<file path="src/rtl/apb_cmd_sequencer_if.sv">
// ---------------------------------------------------------------------------
// apb_cmd_sequencer_if
//
// Bundles the three signal groups of the APB command sequencer:
//   cmd_*  : command port (source -> sequencer), valid/ready handshake
//   rsp_*  : response port (sequencer -> source), one-cycle pulse
//   apb_*  : APB requester bus (sequencer -> completer and back)
//
// Handshake semantics (cmd port): a command transfers on every rising clk
// edge where cmd_valid && cmd_ready are both 1. The source holds cmd_write,
// cmd_addr, cmd_wdata and cmd_tag stable while cmd_valid is high. cmd_ready
// does not depend on cmd_valid. The response port has no ready: rsp_valid is
// a single-cycle pulse and rsp_* are only meaningful while it is high.
//
// Modports:
//   master : the sequencer side (drives cmd_ready, rsp_*, APB requests)
//   slave  : the environment side (command source, response sink, completer)
// ---------------------------------------------------------------------------
interface apb_cmd_sequencer_if #(
  parameter int ADDR_WIDTH = 32,
  parameter int DATA_WIDTH = 32,
  parameter int TAG_WIDTH  = 4
);
  // command port
  logic                  cmd_valid;
  logic                  cmd_ready;
  logic                  cmd_write;
  logic [ADDR_WIDTH-1:0] cmd_addr;
  logic [DATA_WIDTH-1:0] cmd_wdata;
  logic [TAG_WIDTH-1:0]  cmd_tag;

  // response port
  logic                  rsp_valid;
  logic [DATA_WIDTH-1:0] rsp_rdata;
  logic                  rsp_err;
  logic                  rsp_timeout;
  logic [TAG_WIDTH-1:0]  rsp_tag;

  // APB requester
  logic                  apb_psel;
  logic                  apb_penable;
  logic                  apb_pwrite;
  logic [ADDR_WIDTH-1:0] apb_paddr;
  logic [DATA_WIDTH-1:0] apb_pwdata;
  logic [DATA_WIDTH-1:0] apb_prdata;
  logic                  apb_pready;
  logic                  apb_pslverr;

  modport master (
    input  cmd_valid, cmd_write, cmd_addr, cmd_wdata, cmd_tag,
    output cmd_ready,
    output rsp_valid, rsp_rdata, rsp_err, rsp_timeout, rsp_tag,
    output apb_psel, apb_penable, apb_pwrite, apb_paddr, apb_pwdata,
    input  apb_prdata, apb_pready, apb_pslverr
  );

  modport slave (
    output cmd_valid, cmd_write, cmd_addr, cmd_wdata, cmd_tag,
    input  cmd_ready,
    input  rsp_valid, rsp_rdata, rsp_err, rsp_timeout, rsp_tag,
    input  apb_psel, apb_penable, apb_pwrite, apb_paddr, apb_pwdata,
    output apb_prdata, apb_pready, apb_pslverr
  );
endinterface

</file>
<file path="src/rtl/apb_cmd_sequencer.sv">
// ---------------------------------------------------------------------------
// apb_cmd_sequencer
//
// Queued APB requester. Read/write commands are accepted through a
// valid/ready port into a DEPTH-entry FIFO and issued in order as APB
// transfers on the same clock (pclk = clk). Each finished transfer produces
// a one-cycle tagged response. A stalled completer is abandoned after
// TIMEOUT_CYCLES ACCESS cycles (0 = wait forever).
//
// Ports:
//   clk        : sole clock, also the APB clock
//   rst        : synchronous, active-high reset (flushes FIFO, no responses
//                are issued for flushed or in-flight commands)
//   bus        : apb_cmd_sequencer_if.master (cmd_*, rsp_*, apb_*)
//   idle       : FIFO empty and FSM in IDLE (combinational)
//   err_count  : saturating count of responses with rsp_err = 1
//   dbg_state  : current FSM state (0 IDLE, 1 SETUP, 2 ACCESS)
//
// Timing summary:
//   push in cycle N -> FSM sees it in N+1 -> psel = 1 in N+2
//   zero-wait completer with a non-empty queue -> one transfer per 2 cycles
//   rsp_valid follows the completing (or timing-out) cycle by one clock
// ---------------------------------------------------------------------------
module apb_cmd_sequencer #(
  parameter int ADDR_WIDTH     = 32,
  parameter int DATA_WIDTH     = 32,
  parameter int TAG_WIDTH      = 4,
  parameter int DEPTH          = 4,
  parameter int TIMEOUT_CYCLES = 255
) (
  input  logic        clk,
  input  logic        rst,
  apb_cmd_sequencer_if.master bus,
  output logic        idle,
  output logic [15:0] err_count,
  output logic [1:0]  dbg_state
);

  // -------------------------------------------------------------------------
  // Local parameters
  // -------------------------------------------------------------------------
  localparam int PTR_W   = $clog2(DEPTH);
  localparam int ENTRY_W = 1 + ADDR_WIDTH + DATA_WIDTH + TAG_WIDTH;

  // The timer counts completed wait cycles inside ACCESS; it only has to
  // reach TIMEOUT_CYCLES-1, the cycle after that is the abort cycle.
  localparam bit TIMEOUT_EN = (TIMEOUT_CYCLES != 0);
  localparam int TW         = (TIMEOUT_CYCLES > 1) ? $clog2(TIMEOUT_CYCLES) : 1;
  localparam logic [TW-1:0] TO_LAST = TW'(TIMEOUT_EN ? TIMEOUT_CYCLES - 1 : 0);

  typedef enum logic [1:0] {
    ST_IDLE   = 2'd0,
    ST_SETUP  = 2'd1,
    ST_ACCESS = 2'd2
  } state_t;

  // -------------------------------------------------------------------------
  // Command FIFO
  // Pointers carry one extra wrap bit so full and empty are distinguishable
  // without a separate occupancy counter.
  // -------------------------------------------------------------------------
  logic [ENTRY_W-1:0] mem [DEPTH];
  logic [PTR_W:0]     wr_ptr;
  logic [PTR_W:0]     rd_ptr;
  logic               fifo_full;
  logic               fifo_empty;
  logic               push;
  logic               pop;

  logic [ENTRY_W-1:0]    head;
  logic                  head_write;
  logic [ADDR_WIDTH-1:0] head_addr;
  logic [DATA_WIDTH-1:0] head_wdata;
  logic [TAG_WIDTH-1:0]  head_tag;

  assign fifo_empty = (wr_ptr == rd_ptr);
  assign fifo_full  = (wr_ptr[PTR_W] != rd_ptr[PTR_W]) &&
                      (wr_ptr[PTR_W-1:0] == rd_ptr[PTR_W-1:0]);
  assign push       = bus.cmd_valid && !fifo_full;

  assign head       = mem[rd_ptr[PTR_W-1:0]];
  assign head_write = head[ENTRY_W-1];
  assign head_addr  = head[DATA_WIDTH + TAG_WIDTH +: ADDR_WIDTH];
  assign head_wdata = head[TAG_WIDTH +: DATA_WIDTH];
  assign head_tag   = head[0 +: TAG_WIDTH];

  // Storage needs no reset: an entry is only read after it has been written.
  always_ff @(posedge clk) begin
    if (push) begin
      mem[wr_ptr[PTR_W-1:0]] <= {bus.cmd_write, bus.cmd_addr, bus.cmd_wdata, bus.cmd_tag};
    end
  end

  always_ff @(posedge clk) begin
    if (rst) begin
      wr_ptr <= '0;
      rd_ptr <= '0;
    end else begin
      if (push) wr_ptr <= wr_ptr + 1'b1;
      if (pop)  rd_ptr <= rd_ptr + 1'b1;
    end
  end

  // -------------------------------------------------------------------------
  // FSM registers
  // -------------------------------------------------------------------------
  state_t                state_q;
  logic                  psel_q;
  logic                  penable_q;
  logic                  pwrite_q;
  logic [ADDR_WIDTH-1:0] paddr_q;
  logic [DATA_WIDTH-1:0] pwdata_q;
  logic [TAG_WIDTH-1:0]  tag_q;
  logic [TW-1:0]         timer_q;
  logic                  rsp_valid_q;
  logic [DATA_WIDTH-1:0] rsp_rdata_q;
  logic                  rsp_err_q;
  logic                  rsp_timeout_q;
  logic [TAG_WIDTH-1:0]  rsp_tag_q;
  logic [15:0]           err_count_q;
  logic [15:0]           err_count_inc;

  // A pop happens when the FSM can start a new SETUP next cycle: from IDLE,
  // or from an ACCESS that completes this cycle. A timeout never pops, so the
  // bus always spends at least one cycle deselected after an abort.
  always_comb begin
    pop = 1'b0;
    if (!fifo_empty) begin
      if (state_q == ST_IDLE) begin
        pop = 1'b1;
      end else if (state_q == ST_ACCESS && bus.apb_pready) begin
        pop = 1'b1;
      end
    end
  end

  assign err_count_inc = (err_count_q == 16'hFFFF) ? err_count_q : err_count_q + 16'd1;

  always_ff @(posedge clk) begin
    if (rst) begin
      state_q       <= ST_IDLE;
      psel_q        <= 1'b0;
      penable_q     <= 1'b0;
      pwrite_q      <= 1'b0;
      paddr_q       <= '0;
      pwdata_q      <= '0;
      tag_q         <= '0;
      timer_q       <= '0;
      rsp_valid_q   <= 1'b0;
      rsp_rdata_q   <= '0;
      rsp_err_q     <= 1'b0;
      rsp_timeout_q <= 1'b0;
      rsp_tag_q     <= '0;
      err_count_q   <= '0;
    end else begin
      rsp_valid_q <= 1'b0;

      case (state_q)
        ST_IDLE: begin
          if (pop) begin
            psel_q    <= 1'b1;
            penable_q <= 1'b0;
            pwrite_q  <= head_write;
            paddr_q   <= head_addr;
            pwdata_q  <= head_wdata;
            tag_q     <= head_tag;
            state_q   <= ST_SETUP;
          end
        end

        ST_SETUP: begin
          penable_q <= 1'b1;
          timer_q   <= '0;
          state_q   <= ST_ACCESS;
        end

        ST_ACCESS: begin
          // pready is checked first so a completion on the last allowed
          // cycle wins over the timeout.
          if (bus.apb_pready) begin
            rsp_valid_q   <= 1'b1;
            rsp_rdata_q   <= pwrite_q ? '0 : bus.apb_prdata;
            rsp_err_q     <= bus.apb_pslverr;
            rsp_timeout_q <= 1'b0;
            rsp_tag_q     <= tag_q;
            if (bus.apb_pslverr) err_count_q <= err_count_inc;
            penable_q <= 1'b0;
            if (pop) begin
              // Back-to-back: psel stays high, straight into the next SETUP.
              pwrite_q <= head_write;
              paddr_q  <= head_addr;
              pwdata_q <= head_wdata;
              tag_q    <= head_tag;
              state_q  <= ST_SETUP;
            end else begin
              psel_q  <= 1'b0;
              state_q <= ST_IDLE;
            end
          end else if (TIMEOUT_EN && timer_q == TO_LAST) begin
            psel_q        <= 1'b0;
            penable_q     <= 1'b0;
            rsp_valid_q   <= 1'b1;
            rsp_rdata_q   <= '0;
            rsp_err_q     <= 1'b1;
            rsp_timeout_q <= 1'b1;
            rsp_tag_q     <= tag_q;
            err_count_q   <= err_count_inc;
            state_q       <= ST_IDLE;
          end else begin
            timer_q <= timer_q + 1'b1;
          end
        end

        default: begin
          psel_q    <= 1'b0;
          penable_q <= 1'b0;
          state_q   <= ST_IDLE;
        end
      endcase
    end
  end

  // -------------------------------------------------------------------------
  // Outputs
  // -------------------------------------------------------------------------
  assign bus.cmd_ready   = !fifo_full;
  assign bus.apb_psel    = psel_q;
  assign bus.apb_penable = penable_q;
  assign bus.apb_pwrite  = pwrite_q;
  assign bus.apb_paddr   = paddr_q;
  assign bus.apb_pwdata  = pwdata_q;
  assign bus.rsp_valid   = rsp_valid_q;
  assign bus.rsp_rdata   = rsp_rdata_q;
  assign bus.rsp_err     = rsp_err_q;
  assign bus.rsp_timeout = rsp_timeout_q;
  assign bus.rsp_tag     = rsp_tag_q;

  assign idle      = fifo_empty && (state_q == ST_IDLE);
  assign err_count = err_count_q;
  assign dbg_state = state_q;

endmodule

</file>
<file path="src/flat_wrapper.sv">
// flat-port wrapper written by rule: the top's interface ports become plain ports
module apb_cmd_sequencer_flat 
#(
  parameter int ADDR_WIDTH     = 32,
  parameter int DATA_WIDTH     = 32,
  parameter int TAG_WIDTH      = 4,
  parameter int DEPTH          = 4,
  parameter int TIMEOUT_CYCLES = 255
)
  (clk, rst, idle, err_count, dbg_state, bus_cmd_valid, bus_cmd_write, bus_cmd_addr, bus_cmd_wdata, bus_cmd_tag, bus_cmd_ready, bus_rsp_valid, bus_rsp_rdata, bus_rsp_err, bus_rsp_timeout, bus_rsp_tag, bus_apb_psel, bus_apb_penable, bus_apb_pwrite, bus_apb_paddr, bus_apb_pwdata, bus_apb_prdata, bus_apb_pready, bus_apb_pslverr);
  apb_cmd_sequencer_if #(.ADDR_WIDTH(ADDR_WIDTH), .DATA_WIDTH(DATA_WIDTH), .TAG_WIDTH(TAG_WIDTH)) bus_i ();
  input  logic clk;
  input  logic rst;
  output logic idle;
  output logic [15:0] err_count;
  output logic [1:0] dbg_state;
  input wire logic [$bits(bus_i.cmd_valid)-1:0] bus_cmd_valid;
  input wire logic [$bits(bus_i.cmd_write)-1:0] bus_cmd_write;
  input wire logic [$bits(bus_i.cmd_addr)-1:0] bus_cmd_addr;
  input wire logic [$bits(bus_i.cmd_wdata)-1:0] bus_cmd_wdata;
  input wire logic [$bits(bus_i.cmd_tag)-1:0] bus_cmd_tag;
  output wire logic [$bits(bus_i.cmd_ready)-1:0] bus_cmd_ready;
  output wire logic [$bits(bus_i.rsp_valid)-1:0] bus_rsp_valid;
  output wire logic [$bits(bus_i.rsp_rdata)-1:0] bus_rsp_rdata;
  output wire logic [$bits(bus_i.rsp_err)-1:0] bus_rsp_err;
  output wire logic [$bits(bus_i.rsp_timeout)-1:0] bus_rsp_timeout;
  output wire logic [$bits(bus_i.rsp_tag)-1:0] bus_rsp_tag;
  output wire logic [$bits(bus_i.apb_psel)-1:0] bus_apb_psel;
  output wire logic [$bits(bus_i.apb_penable)-1:0] bus_apb_penable;
  output wire logic [$bits(bus_i.apb_pwrite)-1:0] bus_apb_pwrite;
  output wire logic [$bits(bus_i.apb_paddr)-1:0] bus_apb_paddr;
  output wire logic [$bits(bus_i.apb_pwdata)-1:0] bus_apb_pwdata;
  input wire logic [$bits(bus_i.apb_prdata)-1:0] bus_apb_prdata;
  input wire logic [$bits(bus_i.apb_pready)-1:0] bus_apb_pready;
  input wire logic [$bits(bus_i.apb_pslverr)-1:0] bus_apb_pslverr;
  assign bus_i.cmd_valid = bus_cmd_valid;
  assign bus_i.cmd_write = bus_cmd_write;
  assign bus_i.cmd_addr = bus_cmd_addr;
  assign bus_i.cmd_wdata = bus_cmd_wdata;
  assign bus_i.cmd_tag = bus_cmd_tag;
  assign bus_cmd_ready = bus_i.cmd_ready;
  assign bus_rsp_valid = bus_i.rsp_valid;
  assign bus_rsp_rdata = bus_i.rsp_rdata;
  assign bus_rsp_err = bus_i.rsp_err;
  assign bus_rsp_timeout = bus_i.rsp_timeout;
  assign bus_rsp_tag = bus_i.rsp_tag;
  assign bus_apb_psel = bus_i.apb_psel;
  assign bus_apb_penable = bus_i.apb_penable;
  assign bus_apb_pwrite = bus_i.apb_pwrite;
  assign bus_apb_paddr = bus_i.apb_paddr;
  assign bus_apb_pwdata = bus_i.apb_pwdata;
  assign bus_i.apb_prdata = bus_apb_prdata;
  assign bus_i.apb_pready = bus_apb_pready;
  assign bus_i.apb_pslverr = bus_apb_pslverr;
  apb_cmd_sequencer #(.ADDR_WIDTH(ADDR_WIDTH), .DATA_WIDTH(DATA_WIDTH), .TAG_WIDTH(TAG_WIDTH), .DEPTH(DEPTH), .TIMEOUT_CYCLES(TIMEOUT_CYCLES)) u_core (.clk(clk), .rst(rst), .bus(bus_i), .idle(idle), .err_count(err_count), .dbg_state(dbg_state));
endmodule
</file>
<file path="config.mk">
export PLATFORM = asap7
export DESIGN_NAME = apb_cmd_sequencer_flat
export DESIGN_NICKNAME = d
export VERILOG_FILES = /design/src/rtl/apb_cmd_sequencer_if.sv /design/src/rtl/apb_cmd_sequencer.sv /design/src/flat_wrapper.sv
export SDC_FILE = /design/constraint.sdc
export NUM_CORES = 1
export LEC_CHECK = 0
export BUFFER_PORTS_ARGS = -buffer_cell BUFx4_ASAP7_75t_R
export CORE_MARGIN = 2.5
export CORE_UTILIZATION = 55
export CORNER = BC
export DETAILED_ROUTE_END_ITERATION = 16
export GPL_TIMING_DRIVEN = 0
export PLACE_DENSITY = 0.77
export REMOVE_ABC_BUFFERS = 1
export SLEW_MARGIN = 5
export SYNTH_ARGS = -nofsm -noshare
export SYNTH_HDL_FRONTEND = slang
export SYNTH_SLANG_ARGS = --single-unit
</file>
<file path="constraint.sdc">
# times in ps, capacitances in fF
create_clock -name clk -period 550 [get_ports clk]
set_input_delay 110 -clock clk [delete_from_list [all_inputs] [get_ports clk]]
set_output_delay 110 -clock clk [all_outputs]
set_load 2 [all_outputs]
</file>
==> metrics, run 1 <==
# Post-CTS Setup Buffers=0; antenna-violating nets left=0; area share of the largest cell type after synthesis=46.4%; Peak VDD IR=6.84 mV; core box area=471 um^2; RSZ-0062 raised after global routing=no; Startpoint Class=flop; status=finished, final reports clean; hold_buf cts=0; Clock Tree Root=BUFx8; Die Span Y=26.9 um; Clock Latency Late Sink=72 ps; most frequent cell after synthesis=DFFHQNx1; Num CTS Buffers=22; Reg2Reg Depth=7; f_max=2880 MHz; Async S/R FF share, synth=0%; slowest stage delay, CP=58 ps; Clock Path Buffers=3; Rel. slew slack=39.6%; Post-DP HPWL=3.50 mm; Distinct cells, synth=32; DR WL/cell=2.16 um; M4 wire length=553 um; top cell family by delay on the critical path=simple AND/OR/NAND/NOR gates; Reg2Reg Setup Slack=203 ps; CP Cell Sequence=XNOR2x2 -> AO31x2 -> OR3x4 -> BUFx16f -> BUFx16f -> NAND2x1 -> OA21x2; Avg Cell Area, Syn=0.127 um^2; H-tree depth=1; Global Route Usage Sum=8.18%; CP Class=flop to flop; post-DR vias/cell=7.20; final instance area=298 um^2; sequential fraction of the synthesis area=46.4%; I/O Buffers=231; final setup fails=0; Die Area=723 um^2; worst min path class=flop to flop; 1st-iter DRT viols=306; leak pwr=193 nW; Setup crit end kind=flop; Power, Total=4.82 mW; I/O pin cnt=232; global-route wire length before repair=8.01 mm; placed cell area=288 um^2; Initial Utilization=55.9%; area of the multi-input gates=118 um^2; WHS Path Cells=1; Layout fillers=2316; minimum clock period=347 ps; area grow syn2layout=13.3%; yosys warns=1; crit share post-route=63.0%; wl on M2=2.08 mm; Least-Margin Pin Slew=193 ps; Resize count post-CTS=0; Max Clock Skew=8.74 ps; Reg-to-Reg Start=u_core.wr_ptr[1]; Hold Path End=u_core.err_count[15]; clock slew at reported path FFs=15 ps; Pre-antenna DRT Iters=4; Overflow after GRT=0; n_diodes=0; Area contributors post-synth=DFFHQNx1 (46%), NAND2x1 (12%), OA211x2 (6.7%); top_reg_cell synth=DFFHQNx1; # rows=80; Crit. path cell count=7; #FFs+latches synth=419; DIE WIDTH=26.9 um; WP buf/inv=2; vias in the first global route=15600; routability congestion estimate=0.530; WP data arrival=406 ps; largest net degree at the start of global routing=69; share of layout cells above drive strength 1=28.9%; final WL=5.13 mm; final hold vios=0; Netlist Area Pre-Place=263 um^2; CTS tree=built; post-synth top area cell=DFFHQNx1; most instantiated cells after synthesis=DFFHQNx1 (419), NAND2x1 (360), INVx1 (278); Slew Viols, Final=0; most used cell, CP=BUFx16f; final-stage net count=2306; largest fanout on the critical path=62; HP Start=u_core.err_count[15]; Post-Syn Instances=2070; Seq. cell area=122 um^2; Slowest-stage cell, CP=DFFHQNx1; pwr dens=16200 nW/um^2; # DRC=0; CTS Sinks=419; Worst EP required=610 ps; routed wl M3=2.27 mm; reg-to-reg endpoint=u_core.mem[3][18]; # Max-Cap Violations=0; Via Count=17100
==> worst reg2reg max path: cells and delay by family, from the launching register on <==
family | cells | stage delay, ps
xor+xnor | 1 | 37
flops | 1 | 58
buf+inv | 2 | 71
compound gates | 2 | 44
simple gates | 2 | 125
==> state kept, by name, indices dropped and copies added (netlist names), named ones only <==
name / flops
u_core.dbg_state: 2
u_core.bus.rsp_tag: 4
u_core.bus.apb_pwrite: 1
u_core.tag_q: 4
u_core.bus.apb_pwdata: 32
u_core.bus.apb_paddr: 32
u_core.mem: 276
u_core.timer_q: 8
u_core.bus.rsp_rdata: 32
u_core.bus.rsp_valid: 1
u_core.bus.apb_psel: 1
u_core.rd_ptr: 3
u_core.wr_ptr: 3
u_core.bus.rsp_timeout: 1
u_core.err_count: 16
u_core.bus.rsp_err: 1
==> report_power, final <==
part	internal (mW)	switching (mW)
Clock	0.465	0.407
Sequential	1.82	0.305
Combinational	1.04	0.782
==> per-layer routing <==
layer	track usage, %	share of wire [%]
M2	19.3	40
M3	15.3	44
M4	3.04	11
M5	2.38	4.4
M6	0	0.058
M7	0	0
==> cell usage in the layout (no fill, tap or decap), types with 2 or more instances in the layout <==
cell type,Yosys,final
OR4x1,10,10
OA211x2,151,151
INVx1,278,276
BUFx4f,3,2
NOR2x1,151,151
NOR3x2,0,2
XOR2x2,4,4
BUFx16f,0,45
BUFx24,0,2
OA21x2,144,144
DFFHQNx1,419,417
NAND2x1,360,360
AO21x1,147,147
BUFx4,0,231
AND2x2,15,15
CKINVDCx5p33,0,2
OR3x4,0,2
OAI21x1,7,7
BUFx2,130,2
INVx2,0,2
BUFx12,0,3
OR5x1,5,5
OR2x2,2,2
AND3x2,6,6
AOI21x1,6,6
INVx3,0,4
AND3x1,79,79
AO31x2,5,5
XNOR2x2,6,6
BUFx8,0,3
AO32x1,33,33
OR3x1,82,80
==> logic make-up after synthesis <==
group,synth area share [%]
buffers and inverters,9.04
AND/OR/NAND/NOR,24.1
XOR/XNOR,0.675
AO/OA/AOI/OAI,19.8
flip-flops,46.4
==> worst max path at each step <==
stage                     startpoint                        end  slack [ps]
finish              u_core.wr_ptr[1]          u_core.mem[3][18]         203
global route        u_core.wr_ptr[1]          u_core.mem[3][18]         193
CTS                 u_core.wr_ptr[0]                       idle         211
detailed placement     bus_cmd_valid          u_core.mem[3][33]         201
global placement                flop  u_core.bus.apb_pwdata[16]        -389
floorplan                       flop    u_core.bus.apb_paddr[0]        -221
==> cell type report <==
class	instances	share of cell area [%]
Sequential cell	419	41.0
Multi-Input combinational cell	1223	39.5
Timing Repair Buffer	256	10.6
Inverter	278	4.08
Clock buffer	32	2.98
Tap cell	160	1.56
Clock inverter	7	0.352
==> through the flow <==
| stage | hold slack [ps] | util (%) | setup slack, ps | instances | TNS [ps] |
|---|---|---|---|---|---|
| after floorplan | 35.7 | - | -221 | 1920 | -15328 |
| after global placement | 37.8 | 59.4 | -389 | 2311 | -51671 |
| after detailed placement | 37.8 | 61.2 | 201 | 2336 | 0 |
| after CTS | 38.0 | 63.3 | 211 | 2375 | 0 |
| after global routing | 39.7 | 63.3 | 193 | 2375 | 0 |
| final | 38.6 | 63.3 | 203 | 2375 | 0 |
(Power assumes the default switching activity.)
==> inputs of run 2 (changes only) <==
--- a/config.mk
+++ b/config.mk
@@ -7,11 +7,11 @@
 export LEC_CHECK = 0
 export BUFFER_PORTS_ARGS = -buffer_cell BUFx4_ASAP7_75t_R
 export CORE_MARGIN = 2.5
-export CORE_UTILIZATION = 55
+export CORE_UTILIZATION = 53
 export CORNER = BC
 export DETAILED_ROUTE_END_ITERATION = 16
 export GPL_TIMING_DRIVEN = 0
-export PLACE_DENSITY = 0.77
+export PLACE_DENSITY = 0.78
 export REMOVE_ABC_BUFFERS = 1
 export SLEW_MARGIN = 5
 export SYNTH_ARGS = -nofsm -noshare
==> constraint.sdc (replaced) <==
# times in ps, capacitances in fF
create_clock -name clk -period 280 [get_ports clk]
set_input_delay 56 -clock clk [delete_from_list [all_inputs] [get_ports clk]]
set_output_delay 56 -clock clk [all_outputs]
set_load 2 [all_outputs]
==> run 2 against run 1 <==
The run now ends with setup timing unresolved; critical path depth shrank 1; via count increased by 3.7%; worst hold slack got worse by 36 ps; sequential cell count unchanged; final cell count grew 2.9%; largest cell class unchanged; highest routed layer is now M5.
==> metrics, run 2 (same netlist as run 1, synthesis figures left out) <==
status=finished with violations; failing checks=setup timing; Die Span Y=27.3 um (+1.5%); DP Cell Count=2338 (+0.086%); Clock Path Buffers=3 (unchanged); Reg2Reg Setup Slack=-7 ps (-210 ps); n_diodes=0 (unchanged); CTS Sinks=419 (unchanged); area grow syn2layout=15.6%; vias in the first global route=15600 (+0.28%); max FFs per register=276 (unchanged); final hold vios=0 (unchanged); Max Clock Skew=8.75 ps (+0.00835 ps); WHS Path Cells=2 (+1); Post-DP HPWL=3.51 mm (+0.40%); Num CTS Buffers=22 (unchanged); 1st-iter DRT viols=472 (+54%); Hold Path End=u_core.bus.rsp_rdata[23]; DR WL/cell=2.23 um (+3.1%); clock slew at reported path FFs=17 ps (+2 ps); Global Route Usage Sum=8.25% (+0.076 points); final WL=5.44 mm (+6.0%); H-tree depth=1 (unchanged); Peak VDD IR=11.7 mV (+71%); final setup fails=9 (+9); largest fanout on the critical path=60 (-3.2%); Overflow after GRT=0 (unchanged); Least-Margin Pin Slew=172 ps (-21.6 ps); pwr dens=31500 nW/um^2 (+95%); CP Class=flop to flop; post-DR vias/cell=7.26 (+0.83%); area of the multi-input gates=119 um^2 (+1.1%); # rows=81 (+1.3%); core box area=487 um^2 (+3.3%); crit share post-route=103% (+40 points); most frequent cells in the layout=DFFHQNx1 (414), NAND2x1 (353), INVx1 (275); final-stage net count=2372 (+2.9%); antenna-violating nets left=0 (unchanged); minimum clock period=287 ps (-59.5 ps); # Max-Cap Violations=0 (unchanged); Clock Tree Root=BUFx8; leak pwr=199 nW (+3.0%); Reg-to-Reg Start=u_core.wr_ptr[1]; Reg2Reg Depth=6 (-1); CTS tree=built; WP data arrival=346 ps (-60 ps); Worst EP required=339 ps (-271 ps); Pre-antenna DRT Iters=4 (unchanged); Clock Latency Late Sink=73 ps (about the same); reg-to-reg endpoint=u_core.mem[0][43]; Via Count=17700 (+3.7%); HP Start=bus_apb_prdata[23]; Seq. cell area=122 um^2 (about the same); global-route wire length before repair=8.17 mm (+1.9%); non-filler instance count after layout=2443 (+2.9%); largest net degree at the start of global routing=61 (-12%); Initial Utilization=54.1% (-1.8 points); final setup margin=-7.22 ps (-210 ps); DIE WIDTH=27.3 um (+1.5%); TNS Setup=-27.9 ps (-27.9 ps); routability congestion estimate=0.526 (-0.74%); worst min path class=primary input to flop; Layout fillers=2331 (+0.65%); WHS=2.42 ps (-36.1 ps); Rel. slew slack=46.3% (+6.7 points); RSZ-0062 raised after global routing=yes; most common cell after layout, fill and taps aside=DFFHQNx1; share of layout cells above drive strength 1=31.4% (+2.5 points); Slew Viols, Final=0 (unchanged); I/O Buffers=231 (unchanged); # DRC=0 (unchanged); f_max=3480 MHz (+21%); Setup crit end kind=flop; Die Area=745 um^2 (+3.1%); I/O pin cnt=232 (unchanged); Startpoint Class=flop
-- run 2: final cells by class --
cell class / count / share of cell area [%]
sequential: 419 / 40.2
clock buffer: 35 / 3.18
inverter: 278 / 4.02
clock inverter: 4 / 0.115
multi-input combinational: 1229 / 39.1
tap: 162 / 1.55
timing repair buffer: 316 / 11.9
-- run 2: metrics by stage --
stage	total power, mW	setup slack (ps)	cell area (um^2)	util [%]
floorplan	7.41	-491	252	-
global placement	7.69	-662	280	57.6
detailed placement	7.83	-45.6	289	59.3
CTS	9.59	-4.53	301	61.8
global route	9.91	-5.38	305	62.6
finish	9.60	-7.22	305	62.6
-- run 2: per-layer routing --
layer,share of wire (%),track usage [%],wire length [um],vias to the layer above
M1,-,-,-,7123
M2,40,20.0,2170,9520
M3,44,15.3,2400,957
M4,13,3.32,703,125
M5,3.2,1.88,172,0
M6,0,0,0,0
M7,0,0,0,-
-- run 2: report_power, final --
part	switching (mW)	total (mW)	leakage (nW)	internal [mW]
Combinational	1.57	3.65	124	2.08
Sequential	0.599	4.18	64.7	3.58
Clock	0.790	1.77	9.87	0.985
Total	2.95	9.60	199	6.65
-- run 2: worst max path at each step --
stage                          start                        to  slack, ps  cells past startpoint
floorplan                       flop   u_core.bus.apb_paddr[0]       -491                      3
global placement                flop  u_core.bus.apb_paddr[29]       -662                      3
detailed placement  u_core.wr_ptr[1]         u_core.mem[3][33]        -46                      7
CTS                 u_core.rd_ptr[2]         u_core.mem[1][65]         -5                      7
global route        u_core.rd_ptr[0]  u_core.bus.apb_paddr[29]         -5                      7
finish              u_core.wr_ptr[1]         u_core.mem[0][43]         -7                      6
-- run 2: timing repair --
item,4_1_cts,5_1_grt
hold buffers,21,20
resized for setup,5,12
setup buffers,3,17
hold endpoints to repair,76,23
cloned,2,5
pin swaps,3,8
endpoints found under the setup margin,109,172
-- run 2: worst max-delay path, stage by stage (launching register included) --
cell	delay [ps]
DFFHQNx2	44
BUFx3	23
INVx1	27
OR3x4	55
BUFx16f	27
NAND2x1	27
OA21x2	19
==> inputs of run 3 (changes only) <==
--- a/config.mk
+++ b/config.mk
@@ -11,9 +11,9 @@
 export CORNER = BC
 export DETAILED_ROUTE_END_ITERATION = 16
 export GPL_TIMING_DRIVEN = 0
+export MAX_ROUTING_LAYER = M5
 export PLACE_DENSITY = 0.78
 export REMOVE_ABC_BUFFERS = 1
-export SLEW_MARGIN = 5
 export SYNTH_ARGS = -nofsm -noshare
 export SYNTH_HDL_FRONTEND = slang
 export SYNTH_SLANG_ARGS = --single-unit
==> run 3 against run 2 <==
The flow still finishes with violations (setup timing); worst hold slack better by 0.84 ps; sequential cell count unchanged; wire length up 1.2%; sequential share of layout area up 0.051 points; register-to-register slack better by 2 ps; non-clock buffer count down 11; critical endpoint is now u_core.bus.apb_paddr[29].
==> metrics, run 3 (same netlist as run 1, synthesis figures left out) <==
status=finished with violations; failing checks=setup timing; CTS tree=built; # DRC=0 (unchanged); top cell family by delay on the critical path=flip-flops; largest fanout on the critical path=53 (-12%); routed wl M3=2.46 mm (+2.8%); Reg2Reg Setup Slack=-5 ps (+2 ps); minimum clock period=285 ps (-2.00 ps); antenna-violating nets left=0 (unchanged); final-stage net count=2361 (-0.46%); Worst EP required=344 ps (+5 ps); # rows=81 (unchanged); n_diodes=0 (unchanged); DP Cell Count=2338 (unchanged); Clock Tree Root=BUFx8; final hold vios=0 (unchanged); clock slew at reported path FFs=19 ps (about the same); Via Count=17600 (-0.81%); Max Clock Skew=10.2 ps (+1.43 ps); Die Span Y=27.3 um (unchanged); pwr dens=31500 nW/um^2 (-0.22%); Setup crit end kind=flop; Pre-antenna DRT Iters=4 (unchanged); DIE WIDTH=27.3 um (unchanged); most used cell, CP=BUFx16f; final WL=5.51 mm (+1.2%); core box area=487 um^2 (unchanged); leak pwr=199 nW (+0.36%); Num CTS Buffers=22 (unchanged); routability congestion estimate=0.565 (+7.4%); final instance area=304 um^2 (-0.14%); placed cell area=289 um^2 (unchanged); M4 wire length=719 um (+2.3%); WP data arrival=349 ps (+3 ps); Slew Viols, Final=0 (unchanged); global-route wire length before repair=8.14 mm (-0.28%); largest net degree at the start of global routing=61 (unchanged); most common cell after layout, fill and taps aside=DFFHQNx1; final setup fails=7 (-2); non-filler instance count after layout=2428 (-0.61%); Clock Latency Late Sink=73 ps (about the same); Rel. slew slack=56.0% (+9.7 points); Post-DP HPWL=3.54 mm (+0.85%); Startpoint Class=flop; Least-Margin Pin Slew=141 ps (-31.1 ps); Global Route Usage Sum=10.8% (+2.5 points); vias in the first global route=15600 (-0.42%); DR WL/cell=2.27 um (+1.8%); Clock Path Buffers=3 (unchanged); wl on M2=2.15 mm (-1.1%); CP Class=flop to flop; worst min path class=primary input to flop; area grow syn2layout=15.4%; f_max=3510 MHz (+0.70%); post-DR vias/cell=7.24 (-0.19%); # Max-Cap Violations=0 (unchanged); I/O pin cnt=232 (unchanged); CTS Sinks=419 (unchanged); slowest stage delay, CP=76 ps (+20 ps); CP Cell Sequence=BUFx16f -> BUFx16f -> OA211x2 -> OR3x1 -> AND3x1; share of layout cells above drive strength 1=31.0% (-0.41 points); RSZ-0062 raised after global routing=yes; Slowest-stage cell, CP=DFFHQNx3; Initial Utilization=54.1% (unchanged); crit share post-route=102% (-0.71 points); Overflow after GRT=0 (unchanged); Layout fillers=2385 (+2.3%); final setup margin=-5.22 ps (+2.00 ps); 1st-iter DRT viols=465 (-1.5%); Die Area=745 um^2 (unchanged); H-tree depth=1 (unchanged); WP buf/inv=2 (-1); most frequent cells in the layout=DFFHQNx1 (414), NAND2x1 (351), INVx1 (276); max FFs per register=276 (unchanged); I/O Buffers=231 (unchanged); Peak VDD IR=11.8 mV (+1.4%)
[run 3: cell count changes in the layout (fill, tap and decap cells not counted), moves of 2 or more]
cell,delta
BUFx16f,+2
BUFx2,-17
BUFx3,+4
INVx5,-2
NAND2x1,-2
NAND2x2,+2
[run 3: per-layer routing]
metal | share of wire (%) | track usage (%) | up-vias
M1 | - | - | 7098
M2 | 39 | 19.4 | 9503
M3 | 45 | 15.6 | 862
M4 | 13 | 3.52 | 119
M5 | 3.2 | 1.91 | 0
M6 | 0 | - | 0
M7 | 0 | - | -
[run 3: final timing paths]
kind / startpoint / endpoint / cells past startpoint
worst min register to register: u_core.err_count[15] / u_core.err_count[15] / 1
worst max-delay path: flop / u_core.bus.apb_paddr[29] / 5
worst min-delay path: bus_cmd_wdata[5] / u_core.mem[1][9] / 2
worst max register to register: flop / u_core.bus.apb_paddr[29] / 5
[run 3: area by class of cell]
| type | count | area, um^2 | area share (%) |
|---|---|---|---|
| multi-input cells | 1229 | 119 | 39.2 |
| clock inverters | 2 | 0.423 | 0.139 |
| inverters | 278 | 12.2 | 4.02 |
| flip-flops and latches | 419 | 122 | 40.2 |
| well taps | 162 | 4.72 | 1.55 |
| repair buffers | 305 | 36.0 | 11.8 |
| clock buffers | 33 | 9.33 | 3.07 |
[run 3: worst register-to-register path, stage by stage (launching register included)]
cell	delay [ps]
DFFHQNx3	76
BUFx16f	36
BUFx16f	66
OA211x2	66
OR3x1	20
AND3x1	13
[run 3: what timing repair did]
item | in CTS | in global routing
resized for setup | 5 | 11
cloned | 2 | 6
setup buffers | 4 | 20
pin swaps | 2 | 8
setup endpoints to repair | 102 | 137
hold buffers | 1 | 23
endpoints found under the hold margin | 1 | 33
[run 3: metrics by stage]
stage / setup slack [ps] / power (mW) / util (%) / hold slack, ps / TNS [ps]
global placement: -662 / 7.68 / 57.6 / 37.4 / -141758
finish: -5.22 / 9.57 / 62.5 / 3.26 / -25.5
detailed placement: -49.5 / 7.84 / 59.3 / 37.9 / -1502
CTS: 6.74 / 9.54 / 61.5 / 0.100 / 0
global route: -3.45 / 9.87 / 62.5 / -0.573 / -8.53
floorplan: -491 / 7.41 / - / 35.7 / -95803
[run 3: report_power, final]
group / leakage (nW) / switching (mW) / total, mW / internal [mW]
Combinational: 125 / 1.58 / 3.66 / 2.08
Sequential: 64.7 / 0.600 / 4.18 / 3.58
Clock: 9.51 / 0.780 / 1.73 / 0.951
